This run uses the IHP SG13G2 PDK with a modified .lib file. The gates' delay, capacitance and power values were changed, so the results differ from those of the original IHP SG13G2. The other PDK files (.lef, .gds, wire RC) are unchanged.

[src/rtl/if_prefetch.sv]
// Purpose : instruction-fetch front end; sequential fetches into a DEPTH-entry prefetch queue feeding ID.
// Latency : fetch issue to inst_valid_o 2 cycles; redirect to first target instruction valid 3 cycles.
// Backpr. : id_ready_i low lets the queue fill to DEPTH, then fetching stops; it resumes in the cycle a pop occurs.
//
// Ports:
//   clk_i, rst_i                  clock, asynchronous active-low reset
//   imem_ce_o / imem_addr_o       fetch request and address to a one-cycle-latency synchronous memory
//   imem_rdata_i                  read data, valid the cycle after a request
//   redirect_i / redirect_pc_i    taken branch/jump: flush queue, drop in-flight fetch, refetch at target
//   id_ready_i                    ID consumes the head entry this cycle
//   inst_valid_o/inst_o/inst_addr_o  registered head entry of the queue
//   count_o                       occupied entries, 0..DEPTH
module if_prefetch #(
    parameter int                    ADDR_WIDTH = 32,
    parameter int                    DATA_WIDTH = 32,
    parameter int                    DEPTH      = 4,
    parameter logic [ADDR_WIDTH-1:0] RESET_PC   = '0,
    parameter int                    INST_STEP  = 4
) (
    input  logic                    clk_i,
    input  logic                    rst_i,
    output logic                    imem_ce_o,
    output logic [ADDR_WIDTH-1:0]   imem_addr_o,
    input  logic [DATA_WIDTH-1:0]   imem_rdata_i,
    input  logic                    redirect_i,
    input  logic [ADDR_WIDTH-1:0]   redirect_pc_i,
    input  logic                    id_ready_i,
    output logic                    inst_valid_o,
    output logic [DATA_WIDTH-1:0]   inst_o,
    output logic [ADDR_WIDTH-1:0]   inst_addr_o,
    output logic [$clog2(DEPTH):0]  count_o
);

    localparam int PTR_W = $clog2(DEPTH);
    localparam int CNT_W = PTR_W + 1;
    localparam logic [CNT_W:0] DEPTH_OCC = (CNT_W + 1)'(DEPTH);

    typedef struct packed {
        logic [DATA_WIDTH-1:0] inst;
        logic [ADDR_WIDTH-1:0] addr;
    } entry_t;

    entry_t                  queue_q [DEPTH];
    logic [ADDR_WIDTH-1:0]   fetch_pc_q;
    logic [ADDR_WIDTH-1:0]   inflight_addr_q;
    logic                    inflight_q;
    logic [PTR_W-1:0]        rd_ptr_q;
    logic [PTR_W-1:0]        wr_ptr_q;
    logic [CNT_W-1:0]        count_q;

    logic                    pop;
    logic                    issue;
    logic                    wr_en;
    logic [CNT_W:0]          occ;

    // Targets are word aligned; the low two bits of the redirect PC are dropped.
    logic                    redirect_lsb_unused;
    assign redirect_lsb_unused = ^redirect_pc_i[1:0];

    assign inst_valid_o = (count_q != '0);
    assign pop          = inst_valid_o & id_ready_i & ~redirect_i;

    // Occupancy seen by the issue rule counts the in-flight fetch as already
    // holding a slot, and credits a slot freed by this cycle's pop so fetching
    // restarts in the same cycle ID drains a full queue. pop implies count_q>=1,
    // so the subtraction cannot underflow.
    assign occ   = {1'b0, count_q} + {{CNT_W{1'b0}}, inflight_q} - {{CNT_W{1'b0}}, pop};
    // rst_i gates the request so imem_ce_o is low for the whole reset window.
    assign issue = rst_i & ~redirect_i & (occ < DEPTH_OCC);
    assign wr_en = inflight_q & ~redirect_i;

    assign imem_ce_o   = issue;
    assign imem_addr_o = fetch_pc_q;
    assign inst_o      = queue_q[rd_ptr_q].inst;
    assign inst_addr_o = queue_q[rd_ptr_q].addr;
    assign count_o     = count_q;

    always_ff @(posedge clk_i or negedge rst_i) begin
        if (!rst_i) begin
            fetch_pc_q      <= RESET_PC;
            inflight_q      <= 1'b0;
            inflight_addr_q <= '0;
            rd_ptr_q        <= '0;
            wr_ptr_q        <= '0;
            count_q         <= '0;
        end else if (redirect_i) begin
            // Flush wins over everything; clearing inflight_q discards the
            // response that lands next cycle.
            fetch_pc_q <= {redirect_pc_i[ADDR_WIDTH-1:2], 2'b00};
            inflight_q <= 1'b0;
            rd_ptr_q   <= '0;
            wr_ptr_q   <= '0;
            count_q    <= '0;
        end else begin
            if (issue) begin
                fetch_pc_q      <= fetch_pc_q + ADDR_WIDTH'(INST_STEP);
                inflight_addr_q <= fetch_pc_q;
            end
            inflight_q <= issue;
            if (wr_en) wr_ptr_q <= wr_ptr_q + PTR_W'(1);
            if (pop)   rd_ptr_q <= rd_ptr_q + PTR_W'(1);
            count_q <= count_q + {{PTR_W{1'b0}}, wr_en} - {{PTR_W{1'b0}}, pop};
        end
    end

    // Storage is cleared on reset so the head outputs read zero while idle.
    always_ff @(posedge clk_i or negedge rst_i) begin
        if (!rst_i) begin
            for (int i = 0; i < DEPTH; i++) queue_q[i] <= '0;
        end else if (wr_en) begin
            queue_q[wr_ptr_q] <= '{inst: imem_rdata_i, addr: inflight_addr_q};
        end
    end

endmodule

[config.mk]
export PLATFORM = ihp-sg13g2
export DESIGN_NAME = if_prefetch
export DESIGN_NICKNAME = d
export VERILOG_FILES = /design/src/rtl/if_prefetch.sv
export SDC_FILE = /design/constraint.sdc
export NUM_CORES = 1
export LEC_CHECK = 0
export ABC_AREA = 0
export BUFFER_PORTS_ARGS = -buffer_cell sg13g2_buf_2
export CORE_AREA = 20 20 293 296
export CTS_BUF_LIST = sg13g2_buf_4 sg13g2_buf_8
export CTS_CLUSTER_SIZE = 5
export DETAILED_ROUTE_END_ITERATION = 8
export DIE_AREA = 0 0 313 316
export LIB_FILES = /design/modified/sg13g2_stdcell_typ_1p20V_25C.lib
export SYNTH_ARGS = -nofsm -noshare
export SYNTH_HDL_FRONTEND = slang
export SYNTH_SLANG_ARGS = --single-unit
[constraint.sdc]
create_clock -name clk_i -period 1.23 [get_ports clk_i]
set_input_delay 0.0615 -clock clk_i [delete_from_list [all_inputs] [get_ports clk_i]]
set_output_delay 0.0615 -clock clk_i [all_outputs]
set_load 0.005 [all_outputs]
[ihp-sg13g2_excerpts/config.mk]
# From ihp-sg13g2/config.mk (excerpt)
# The design's config.mk overrides what is set with ?=.
export DONT_USE_CELLS += \
sg13g2_lgcp_1 \
sg13g2_sighold \
sg13g2_slgcp_1 \
sg13g2_dfrbp_2
export IO_PLACER_V ?= Metal2
export IO_PLACER_H ?= Metal3
export MIN_ROUTING_LAYER    ?= Metal2
export MAX_ROUTING_LAYER    ?= Metal5
[ihp-sg13g2_excerpts/tech.lef]
# From ihp-sg13g2/lef/sg13g2_tech.lef (excerpt)
LAYER Metal1
  TYPE ROUTING ;
  DIRECTION HORIZONTAL ;
  PITCH 0.42 ;
  WIDTH 0.16 ;
END Metal1
LAYER Metal2
  TYPE ROUTING ;
  DIRECTION VERTICAL ;
  PITCH 0.48 ;
  WIDTH 0.20 ;
END Metal2
LAYER Metal3
  TYPE ROUTING ;
  DIRECTION HORIZONTAL ;
  PITCH 0.42 ;
  WIDTH 0.20 ;
END Metal3
LAYER Metal4
  TYPE ROUTING ;
  DIRECTION VERTICAL ;
  PITCH 0.48 ;
  WIDTH 0.20 ;
END Metal4
LAYER Metal5
  TYPE ROUTING ;
  DIRECTION HORIZONTAL ;
  PITCH 0.42 ;
  WIDTH 0.20 ;
END Metal5
# From ihp-sg13g2/lef/sg13g2_stdcell.lef (excerpt)
SITE CoreSite
  CLASS CORE ;
  SIZE 0.48 BY 3.78 ;
END CoreSite
[ihp-sg13g2_excerpts/setRC.tcl]
# From ihp-sg13g2/setRC.tcl (excerpt)
# Resistance in kohm and capacitance in pF, per um of wire. Final timing uses extracted values instead.
set_layer_rc -layer Metal2 -resistance 2.53519E-03 -capacitance 1.69121E-04
set_layer_rc -layer Metal3 -resistance 1.54329E-03 -capacitance 1.82832E-04
set_layer_rc -layer Metal4 -resistance 6.31424E-04 -capacitance 1.66454E-04
set_layer_rc -layer Metal5 -resistance 6.84051E-04 -capacitance 8.57431E-05
set_wire_rc -signal -resistance 2.07259E-03 -capacitance 1.73072E-04
set_wire_rc -clock -resistance 2.48603E-03 -capacitance 1.44812E-04
[ihp-sg13g2_excerpts/modified/cells.lib]
/* modified .lib: these are not the original PDK's values */
/* An excerpt, not the whole library; the values are the modified ones that the flow read. It holds,
   for a selection of cell families, the type with the most total area after synthesis. It also
   covers part of the worst setup path after synthesis. Delay tables are given for some arcs of that
   path, cut to the rows and columns near its slews and loads. Of an arc's conditions, only those
   that set its delay on the path are kept. The other tables are samples, cut to their first index
   points. Everything else is left out. */
/* /design/modified/sg13g2_stdcell_typ_1p20V_25C.lib (modified) */
library (sg13g2_stdcell_typ_1p20V_25C) {
  delay_model : table_lookup;
  capacitive_load_unit (1,pf);
  leakage_power_unit : "1pW";
  time_unit : "1ns";
  voltage_unit : "1V";
  nom_voltage : 1.2;
  power_lut_template (POWER_7x7ds1) {
    variable_1 : input_transition_time;
    variable_2 : total_output_net_capacitance;
  }
  lu_table_template (TIMING_DELAY_7x7ds1) {
    variable_1 : input_net_transition;
    variable_2 : total_output_net_capacitance;
  }
  power_lut_template (passive_POWER_7x1ds1) {
    variable_1 : input_transition_time;
  }
  cell (sg13g2_a22oi_1) {
    area : 10.8486;
    cell_leakage_power : 126.367;
    pin (Y) {
      direction : "output";
      function : "!((A1*A2)+(B1*B2))";
      max_capacitance : 0.3;
      timing () {
        related_pin : "A1";
        timing_sense : negative_unate;
        timing_type : combinational;
        cell_rise (TIMING_DELAY_7x7ds1) {
          index_1 ("0.0186, 0.0966, 0.174");
          index_2 ("0.001, 0.0234, 0.039");
          values ( \
            "0.0297414, 0.102053, 0.151658", \
            "0.0451154, 0.120371, 0.170181", \
            "0.0542578, 0.135618, 0.185874" \
          );
        }
      }
    }
    pin (A1) {
      direction : "input";
      capacitance : 0.00211045;
    }
    pin (A2) {
      direction : "input";
      capacitance : 0.00210507;
    }
    pin (B1) {
      direction : "input";
      capacitance : 0.00206575;
    }
    pin (B2) {
      direction : "input";
      capacitance : 0.00205047;
    }
  }
  cell (sg13g2_and3_1) {
    area : 12.7008;
    cell_leakage_power : 104.13;
    pin (X) {
      direction : "output";
      function : "(A*B*C)";
      max_capacitance : 0.3;
      timing () {
        related_pin : "B";
        timing_sense : positive_unate;
        timing_type : combinational;
        cell_rise (TIMING_DELAY_7x7ds1) {
          index_1 ("0.0186, 0.0966, 0.174");
          index_2 ("0.001, 0.0234");
          values ( \
            "0.0911764, 0.160606", \
            "0.119399, 0.189491", \
            "0.140352, 0.211976" \
          );
        }
      }
    }
    pin (A) {
      direction : "input";
      capacitance : 0.00172429;
    }
    pin (B) {
      direction : "input";
      capacitance : 0.0017098;
    }
    pin (C) {
      direction : "input";
      capacitance : 0.00171529;
    }
  }
  cell (sg13g2_buf_1) {
    area : 7.2576;
    cell_leakage_power : 89.3568;
    pin (X) {
      direction : "output";
      function : "A";
      max_capacitance : 0.3;
      internal_power () {
        related_pin : "A";
        rise_power (POWER_7x7ds1) {
          index_1 ("0.0186, 0.0966");
          index_2 ("0.001, 0.0234, 0.039");
          values ( \
            "0.0100002, 0.0107177, 0.0106993", \
            "0.00952534, 0.0101134, 0.0102478" \
          );
        }
      }
    }
    pin (A) {
      direction : "input";
      capacitance : 0.00169754;
    }
  }
  cell (sg13g2_buf_8) {
    area : 23.5872;
    pin (X) {
      direction : "output";
      function : "A";
      max_capacitance : 2.4;
      timing () {
        related_pin : "A";
        timing_sense : positive_unate;
        timing_type : combinational;
        cell_rise (TIMING_DELAY_7x7ds1) {
          index_1 ("0.0186, 0.0966");
          index_2 ("0.001, 0.1872");
          values ( \
            "0.0329635, 0.0759395", \
            "0.0552703, 0.0989401" \
          );
        }
      }
    }
    pin (A) {
      direction : "input";
      capacitance : 0.00642433;
    }
  }
  cell (sg13g2_dfrbpq_1) {
    area : 48.9888;
    cell_leakage_power : 505.411;
    pin (Q) {
      direction : "output";
      function : "IQ";
      max_capacitance : 0.3;
      timing () {
        related_pin : "CLK";
        timing_sense : non_unate;
        timing_type : rising_edge;
        cell_rise (TIMING_DELAY_7x7ds1) {
          index_1 ("0.0186, 0.0966");
          index_2 ("0.001, 0.0234");
          values ( \
            "0.159438, 0.225987", \
            "0.197761, 0.264896" \
          );
        }
      }
    }
    pin (CLK) {
      direction : "input";
      capacitance : 0.00224344;
      internal_power () {
        rise_power (passive_POWER_7x1ds1) {
          index_1 ("0.0186, 0.0966");
          values ( \
            "0.0128143, 0.0123662" \
          );
        }
      }
    }
    pin (D) {
      direction : "input";
      capacitance : 0.00114989;
    }
    pin (RESET_B) {
      direction : "input";
      capacitance : 0.00412019;
    }
    ff (IQ,IQN) {
      clear : "RESET_B'";
      clocked_on : "CLK";
      next_state : "D";
    }
  }
  cell (sg13g2_inv_1) {
    area : 5.4432;
    cell_leakage_power : 46.6224;
    pin (Y) {
      direction : "output";
      function : "!(A)";
      max_capacitance : 0.3;
      timing () {
        related_pin : "A";
        timing_sense : negative_unate;
        timing_type : combinational;
        cell_rise (TIMING_DELAY_7x7ds1) {
          index_1 ("0.0186, 0.0966, 0.174");
          index_2 ("0.001, 0.0234");
          values ( \
            "0.0133671, 0.055183", \
            "0.0258917, 0.0827964", \
            "0.0321485, 0.10467" \
          );
        }
      }
    }
    pin (A) {
      direction : "input";
      capacitance : 0.0025807;
    }
  }
  cell (sg13g2_mux2_1) {
    area : 18.144;
    cell_leakage_power : 211.852;
    pin (X) {
      direction : "output";
      function : "(!S*A0)+(S*A1)";
      max_capacitance : 0.3;
      timing () {
        related_pin : "A0";
        timing_sense : positive_unate;
        timing_type : combinational;
        cell_fall (TIMING_DELAY_7x7ds1) {
          index_1 ("0.0186, 0.0966, 0.174");
          index_2 ("0.001, 0.0234");
          values ( \
            "0.0991291, 0.175048", \
            "0.131359, 0.20839", \
            "0.155775, 0.23512" \
          );
        }
      }
      internal_power () {
        related_pin : "S";
        rise_power (POWER_7x7ds1) {
          index_1 ("0.0186, 0.0966, 0.174");
          index_2 ("0.001, 0.0234");
          values ( \
            "0.00953061, 0.00993024", \
            "0.0094347, 0.00981407", \
            "0.00940194, 0.00970697" \
          );
        }
      }
    }
    pin (A0) {
      direction : "input";
      capacitance : 0.00216883;
    }
    pin (A1) {
      direction : "input";
      capacitance : 0.00225;
    }
    pin (S) {
      direction : "input";
      capacitance : 0.00393924;
    }
  }
  cell (sg13g2_nand2_1) {
    area : 7.2576;
    cell_leakage_power : 114.556;
    pin (Y) {
      direction : "output";
      function : "!(A*B)";
      max_capacitance : 0.3;
    }
    pin (A) {
      direction : "input";
      capacitance : 0.00190471;
    }
    pin (B) {
      direction : "input";
      capacitance : 0.00196556;
    }
  }
  cell (sg13g2_nand3_1) {
    area : 9.072;
    pin (Y) {
      direction : "output";
      function : "!(A*B*C)";
      max_capacitance : 0.3;
      timing () {
        related_pin : "B";
        timing_sense : negative_unate;
        timing_type : combinational;
        cell_fall (TIMING_DELAY_7x7ds1) {
          index_1 ("0.0966, 0.174");
          index_2 ("0.001, 0.0234");
          values ( \
            "0.0674058, 0.189605", \
            "0.0819714, 0.216419" \
          );
        }
      }
    }
    pin (A) {
      direction : "input";
      capacitance : 0.00190065;
    }
    pin (B) {
      direction : "input";
      capacitance : 0.00198626;
    }
    pin (C) {
      direction : "input";
      capacitance : 0.00196625;
    }
  }
  cell (sg13g2_nor2_1) {
    area : 7.2576;
    cell_leakage_power : 81.265;
    pin (Y) {
      direction : "output";
      function : "!(A+B)";
      max_capacitance : 0.3;
    }
    pin (A) {
      direction : "input";
      capacitance : 0.00243254;
    }
    pin (B) {
      direction : "input";
      capacitance : 0.00233525;
    }
  }
  cell (sg13g2_nor3_2) {
    area : 16.3296;
    pin (Y) {
      direction : "output";
      function : "!(A+B+C)";
      max_capacitance : 0.6;
      timing () {
        related_pin : "C";
        timing_sense : negative_unate;
        timing_type : combinational;
        cell_rise (TIMING_DELAY_7x7ds1) {
          index_1 ("0.0966, 0.174");
          index_2 ("0.001, 0.0468");
          values ( \
            "0.0688321, 0.280011", \
            "0.0829532, 0.310314" \
          );
        }
      }
    }
    pin (A) {
      direction : "input";
      capacitance : 0.00460775;
    }
    pin (B) {
      direction : "input";
      capacitance : 0.00460144;
    }
    pin (C) {
      direction : "input";
      capacitance : 0.00445748;
    }
  }
  cell (sg13g2_o21ai_1) {
    area : 9.072;
    cell_leakage_power : 141.837;
    pin (Y) {
      direction : "output";
      function : "!((A1+A2)*B1)";
      max_capacitance : 0.3;
      timing () {
        related_pin : "A1";
        timing_sense : negative_unate;
        timing_type : combinational;
        cell_rise (TIMING_DELAY_7x7ds1) {
          index_1 ("0.0186, 0.0966");
          index_2 ("0.001, 0.0234, 0.039");
          values ( \
            "0.0561469, 0.187847, 0.278027", \
            "0.0800926, 0.215067, 0.305484" \
          );
        }
      }
    }
    pin (A1) {
      direction : "input";
      capacitance : 0.00219151;
    }
    pin (A2) {
      direction : "input";
      capacitance : 0.00217139;
    }
    pin (B1) {
      direction : "input";
      capacitance : 0.00208626;
    }
  }
  cell (sg13g2_or4_1) {
    area : 14.5152;
    cell_leakage_power : 171.27;
    pin (X) {
      direction : "output";
      function : "(A+B+C+D)";
      max_capacitance : 0.3;
      timing () {
        related_pin : "A";
        timing_sense : positive_unate;
        timing_type : combinational;
        cell_rise (TIMING_DELAY_7x7ds1) {
          index_1 ("0.0186, 0.0966");
          index_2 ("0.001, 0.0234, 0.039");
          values ( \
            "0.045934, 0.0932899, 0.123336", \
            "0.0752284, 0.12248, 0.152536" \
          );
        }
      }
    }
    pin (A) {
      direction : "input";
      capacitance : 0.00207028;
    }
    pin (B) {
      direction : "input";
      capacitance : 0.00199772;
    }
    pin (C) {
      direction : "input";
      capacitance : 0.00197151;
    }
    pin (D) {
      direction : "input";
      capacitance : 0.00190583;
    }
  }
  cell (sg13g2_tielo) {
    area : 7.2576;
    cell_leakage_power : 53.2202;
    pin (L_LO) {
      direction : "output";
      function : "0";
    }
  }
  cell (sg13g2_xnor2_1) {
    area : 14.5152;
    pin (Y) {
      direction : "output";
      function : "!(A^B)";
      max_capacitance : 0.3;
      timing () {
        related_pin : "B";
        timing_sense : positive_unate;
        timing_type : combinational;
        when : "A";
        cell_fall (TIMING_DELAY_7x7ds1) {
          index_1 ("0.0186, 0.0966");
          index_2 ("0.001, 0.0234, 0.039");
          values ( \
            "0.0669041, 0.151767, 0.210935", \
            "0.0966809, 0.183788, 0.243161" \
          );
        }
      }
    }
    pin (A) {
      direction : "input";
      capacitance : 0.0037666;
    }
    pin (B) {
      direction : "input";
      capacitance : 0.00340917;
    }
  }
  cell (sg13g2_xor2_1) {
    area : 14.5152;
    cell_leakage_power : 144.157;
    pin (X) {
      direction : "output";
      function : "(A^B)";
      max_capacitance : 0.3;
    }
    pin (A) {
      direction : "input";
      capacitance : 0.00384933;
    }
    pin (B) {
      direction : "input";
      capacitance : 0.00344086;
    }
  }
}
# results with the modified .lib
; Use of the excerpt's cells after synthesis
[synth_cells_by_type]
columns = cell, count, total_area_um2
row1 = dfrbpq_1, 316, 15480.5
row2 = mux2_1, 276, 5007.7
row3 = buf_1, 103, 747.5
row4 = nand2_1, 43, 312.1
row5 = o21ai_1, 33, 299.4
row6 = xor2_1, 18, 261.3
row7 = nor2_1, 19, 137.9
row8 = a22oi_1, 11, 119.3
row9 = nand3_1, 13, 117.9
row10 = xnor2_1, 7, 101.6
row11 = and3_1, 5, 63.5
row12 = inv_1, 9, 49.0
row13 = buf_8, 2, 47.2
row14 = nor3_2, 1, 16.3
row15 = or4_1, 1, 14.5
row16 = tielo, 1, 7.3
row17 = other types (15), 122, 2957.5
row18 = all cells, 980, 25740.5

; Slew, load and delay along the worst setup path after synthesis
; No wires, ideal clock.
[synth_path_start]
kind = register to register
launch_clock_arrival_ns = 0.0000
[synth_path_arcs]
columns = cell, pins, edges, input_transition_ns, load_cap_pF, arc_delay_ns, t_out_ns
row1 = dfrbpq_1, CLK to Q, rise to rise, 0.0000, 0.0115, 0.1815, 0.1815
row2 = buf_8, A to X, rise to rise, 0.0587, 0.0116, 0.0469, 0.2284
row3 = and3_1, B to X, rise to rise, 0.0126, 0.0065, 0.1061, 0.3346
row4 = buf_8, A to X, rise to rise, 0.0426, 0.0182, 0.0438, 0.3784
row5 = nand4_1, D to Y, rise to fall, 0.0140, 0.0088, 0.1218, 0.5001
row6 = nor3_2, C to Y, fall to rise, 0.1127, 0.0185, 0.1537, 0.6538
row7 = nand3_1, B to Y, rise to fall, 0.1584, 0.0034, 0.0931, 0.7470
row8 = xnor2_1, B to Y, fall to fall, 0.0593, 0.0021, 0.0868, 0.8338
row9 = mux2_1, A0 to X, fall to fall, 0.0356, 0.0012, 0.1067, 0.9405
[synth_path_end]
arrival_ns = 0.9405
required_ns = 1.1059
setup_slack_ns = 0.1654

# results with the modified .lib
==> flow_summary.ini <==
[pwr]
pwr-share-seq_pct = 56.6
p_int_mw = 30.5
switching_share_pct = 12.6
powerDensity_nw_per_um2 = 1170
total_power_mw = 34.9
p_switching_mw = 4.39
clkPwrFrac_pct = 31.8
p_comb_share_pct = 11.6
power.leakage_nw = 2740
ir_drop_uv = 12400

[die]
core-area_sq_um = 74200
num_tap_cells = 0
die_w_microns = 313
design.die.area_sq_um = 98900
start_util_pct = 34.7
die_y_microns = 316
io_pins = 169
rows = 72

[global_route]
antenna_found_initial = 0
grt_pass1_wl_microns = 74000
grt_remaining_overflow = 0
grt_pass1_vias = 9908
groute.usage.overall_pct = 6.51
grt_max_degree = 17

[timing]
fmax_mhz = 880
min_period_ps = 1140
finalHoldViolCount = 0
setup_violations = 0
finalSetupTns_ps = 0
slew_headroom_pct = 92.1
drv_fanout = 1
final.period_utilization_pct = 92.4
worst_pin_slew_ps = 198
slew_viol_final = 0
rsz0062_at_grt = no
fin_skew_ps = 4.69

[outcome]
status = complete, but fails checks
violations = fanout limit

[cts]
cts_max_level = 4
numCtsBuffers = 81
cts.path.max_buffers = 3
cts_tree = built
cts.sinks = 316
clkTransAtPathRegs_ps = 10
cts-root-buf = buf_8
post-cts-setup-buffers = 0
clk-insertion-delay-late_ps = 170

[logic_synthesis]
synth_cell_types = 31
synth.area.top_cells = dfrbpq_1 60%, mux2_1 19%, mux4_1 9.2%, buf_1 2.9%, nand2_1 1.2%
synth-main-ff-cell = dfrbpq_1
ys_warn_count = 1
synth.avg_cell_area_sq_um = 26.3
syn_area_sq_um = 25700
yosysTopAreaCell = dfrbpq_1
yosysMostFrequentCell = dfrbpq_1
ys_seq_area_share_pct = 60.1
yosysTopAreaCellShare_pct = 60.1
syn_inst = 980
yosys-top-cells-count = 316 x dfrbpq_1, 276 x mux2_1, 103 x buf_1, 62 x mux4_1, 43 x nand2_1
synth_seq_cells = 316

[routing]
drt-metal2-wl_microns = 24900
highest_layer = Metal5
wl_per_cell_microns = 37.7
viasPerCell = 6.70
ant_nets = 0
wl_microns = 49300
drtIter0Drc = 279
dr_wl_metal3_microns = 24200
drc = 0
wl_metal4_microns = 274
drtPass1Iterations = 4
dr_total_vias = 8760

[worst_setup_path]
cp_max_fo = 8
cp-end-kind = flip-flop
reg2reg_depth = 7
cp.arrival_ps = 1170
rr_endpoint = imem_addr_o[26]$_DFFE_PN0P_
required_ps = 1260
worstSetupPathType = flip-flop to flip-flop
r2r-start = imem_addr_o[4]$_DFFE_PN0P_
critPathLaunchType = flip-flop
reg2reg_setup_slack_ps = 90

[worst_hold_path]
hold-path-cell-count = 3
hp-class = primary input to flip-flop
hold_start = redirect_pc_i[10]
min_to = imem_addr_o[10]$_DFFE_PN0P_

[place]
dp_hpwl_microns = 37700
io_buffers = 162
place_congestion = 0.546

[final_layout]
fillerInstances = 4311
diodes = 0
final_layout_size_suffix_gt1_share_pct = 20.9
syn_to_final_growth_pct = 15.9
fin_nets = 1376

[job]
cap_violations = 0
==> worst max path at each step <==
stage	depth (start not counted)	endpoint	slack [ps]	start
floorplan	8	imem_addr_o[25]$_DFFE_PN0P_	170	imem_addr_o[2]$_DFFE_PN0P_
global placement	7	imem_addr_o[26]$_DFFE_PN0P_	90	imem_addr_o[4]$_DFFE_PN0P_
detailed placement	6	imem_addr_o[31]$_DFFE_PN0P_	80	imem_addr_o[4]$_DFFE_PN0P_
CTS	4	inst_o[4]	40	rd_ptr_q[0]$_DFFE_PN0P_
global route	7	imem_addr_o[22]$_DFFE_PN0P_	6	imem_addr_o[4]$_DFFE_PN0P_
finish	7	imem_addr_o[26]$_DFFE_PN0P_	90	imem_addr_o[4]$_DFFE_PN0P_
==> registers in the layout, indices dropped and copies added (netlist names) <==
name,cells
inflight_q,1
queue_q,248
rd_ptr_q,2
wr_ptr_q,2
inflight_addr_q,30
count_o,3
imem_addr_o,30
==> layout make-up <==
class,count,area (sq um),share of cell area [%]
clock buffer,82,1930,6.48
clock inverter,1,5.44,0.0182
inverter,9,49.0,0.164
multi-input combinational,546,9390,31.5
sequential,316,15500,51.9
tie,4,29.0,0.0973
timing repair buffer,350,2940,9.86
==> repair_timing <==
item / CTS / global route
hold endpoints to repair: 7 / 0
gates resized for setup: 0 / 4
hold buffers: 7 / 0
setup endpoints to repair: 0 / 6
==> power groups by stage <==
stage / combinational [mW] / sequential (mW) / clock (mW)
after floorplan: 2.46 / 19.5 / 0
after global placement: 4.08 / 19.8 / 0
after detailed placement: 4.10 / 19.8 / 0
after CTS: 4.16 / 19.7 / 11.1
after global routing: 4.40 / 19.9 / 11.6
final: 4.05 / 19.7 / 11.1
==> through the flow <==
stage	util, %	hold slack, ps	worst slack (ps)	instances	instance area, sq um
2_1_floorplan	-	145	165	983	25800
3_3_place_gp	37.4	184	85.2	1218	27800
5_1_grt	40.2	0.577	6.03	1308	29800
3_5_place_dp	37.4	186	77.8	1218	27800
4_1_cts	40.2	2.59	40.3	1308	29800
6_report	40.2	29.8	93.5	1308	29800
==> worst max-delay path, stage by stage, from the launching register on <==
cell and delay, ps:
dfrbpq_1 200, and3_2 170, nand4_1 150, nor3_2 100, buf_1 100, nand4_1 110
xor2_1 100, o21ai_1 70
==> per-layer routing <==
metal	up-vias	track usage (%)
Metal3	50	11.5
Metal4	2	0.0174
Metal2	4207	14.9
Metal5	-	0
Metal1	4501	-
==> cell families (layout without fill, tap and decap cells) <==
| logic type | count (synthesis) | in the layout | synth area share, % |
|---|---|---|---|
| multiplexers | 338 | 338 | 28.6 |
| flip-flops | 316 | 316 | 60.1 |
| AND/OR/NAND/NOR | 133 | 133 | 4.55 |
| buffers and inverters | 117 | 442 | 3.38 |
| AO/OA/AOI/OAI | 50 | 50 | 1.86 |
| XOR/XNOR | 25 | 25 | 1.41 |
| other | 1 | 4 | 0.0282 |
==> cells in the final DEF (no fill, tap or decap), types with 13 or more instances in the layout <==
cell      instances
buf_1           157
buf_2           186
buf_8            82
dfrbpq_1        316
mux2_1          276
mux4_1           62
nand2_1          43
nand3_1          13
nor2_1           19
o21ai_1          33
xor2_1           18
No activity file was read; power rests on OpenSTA's default activity.
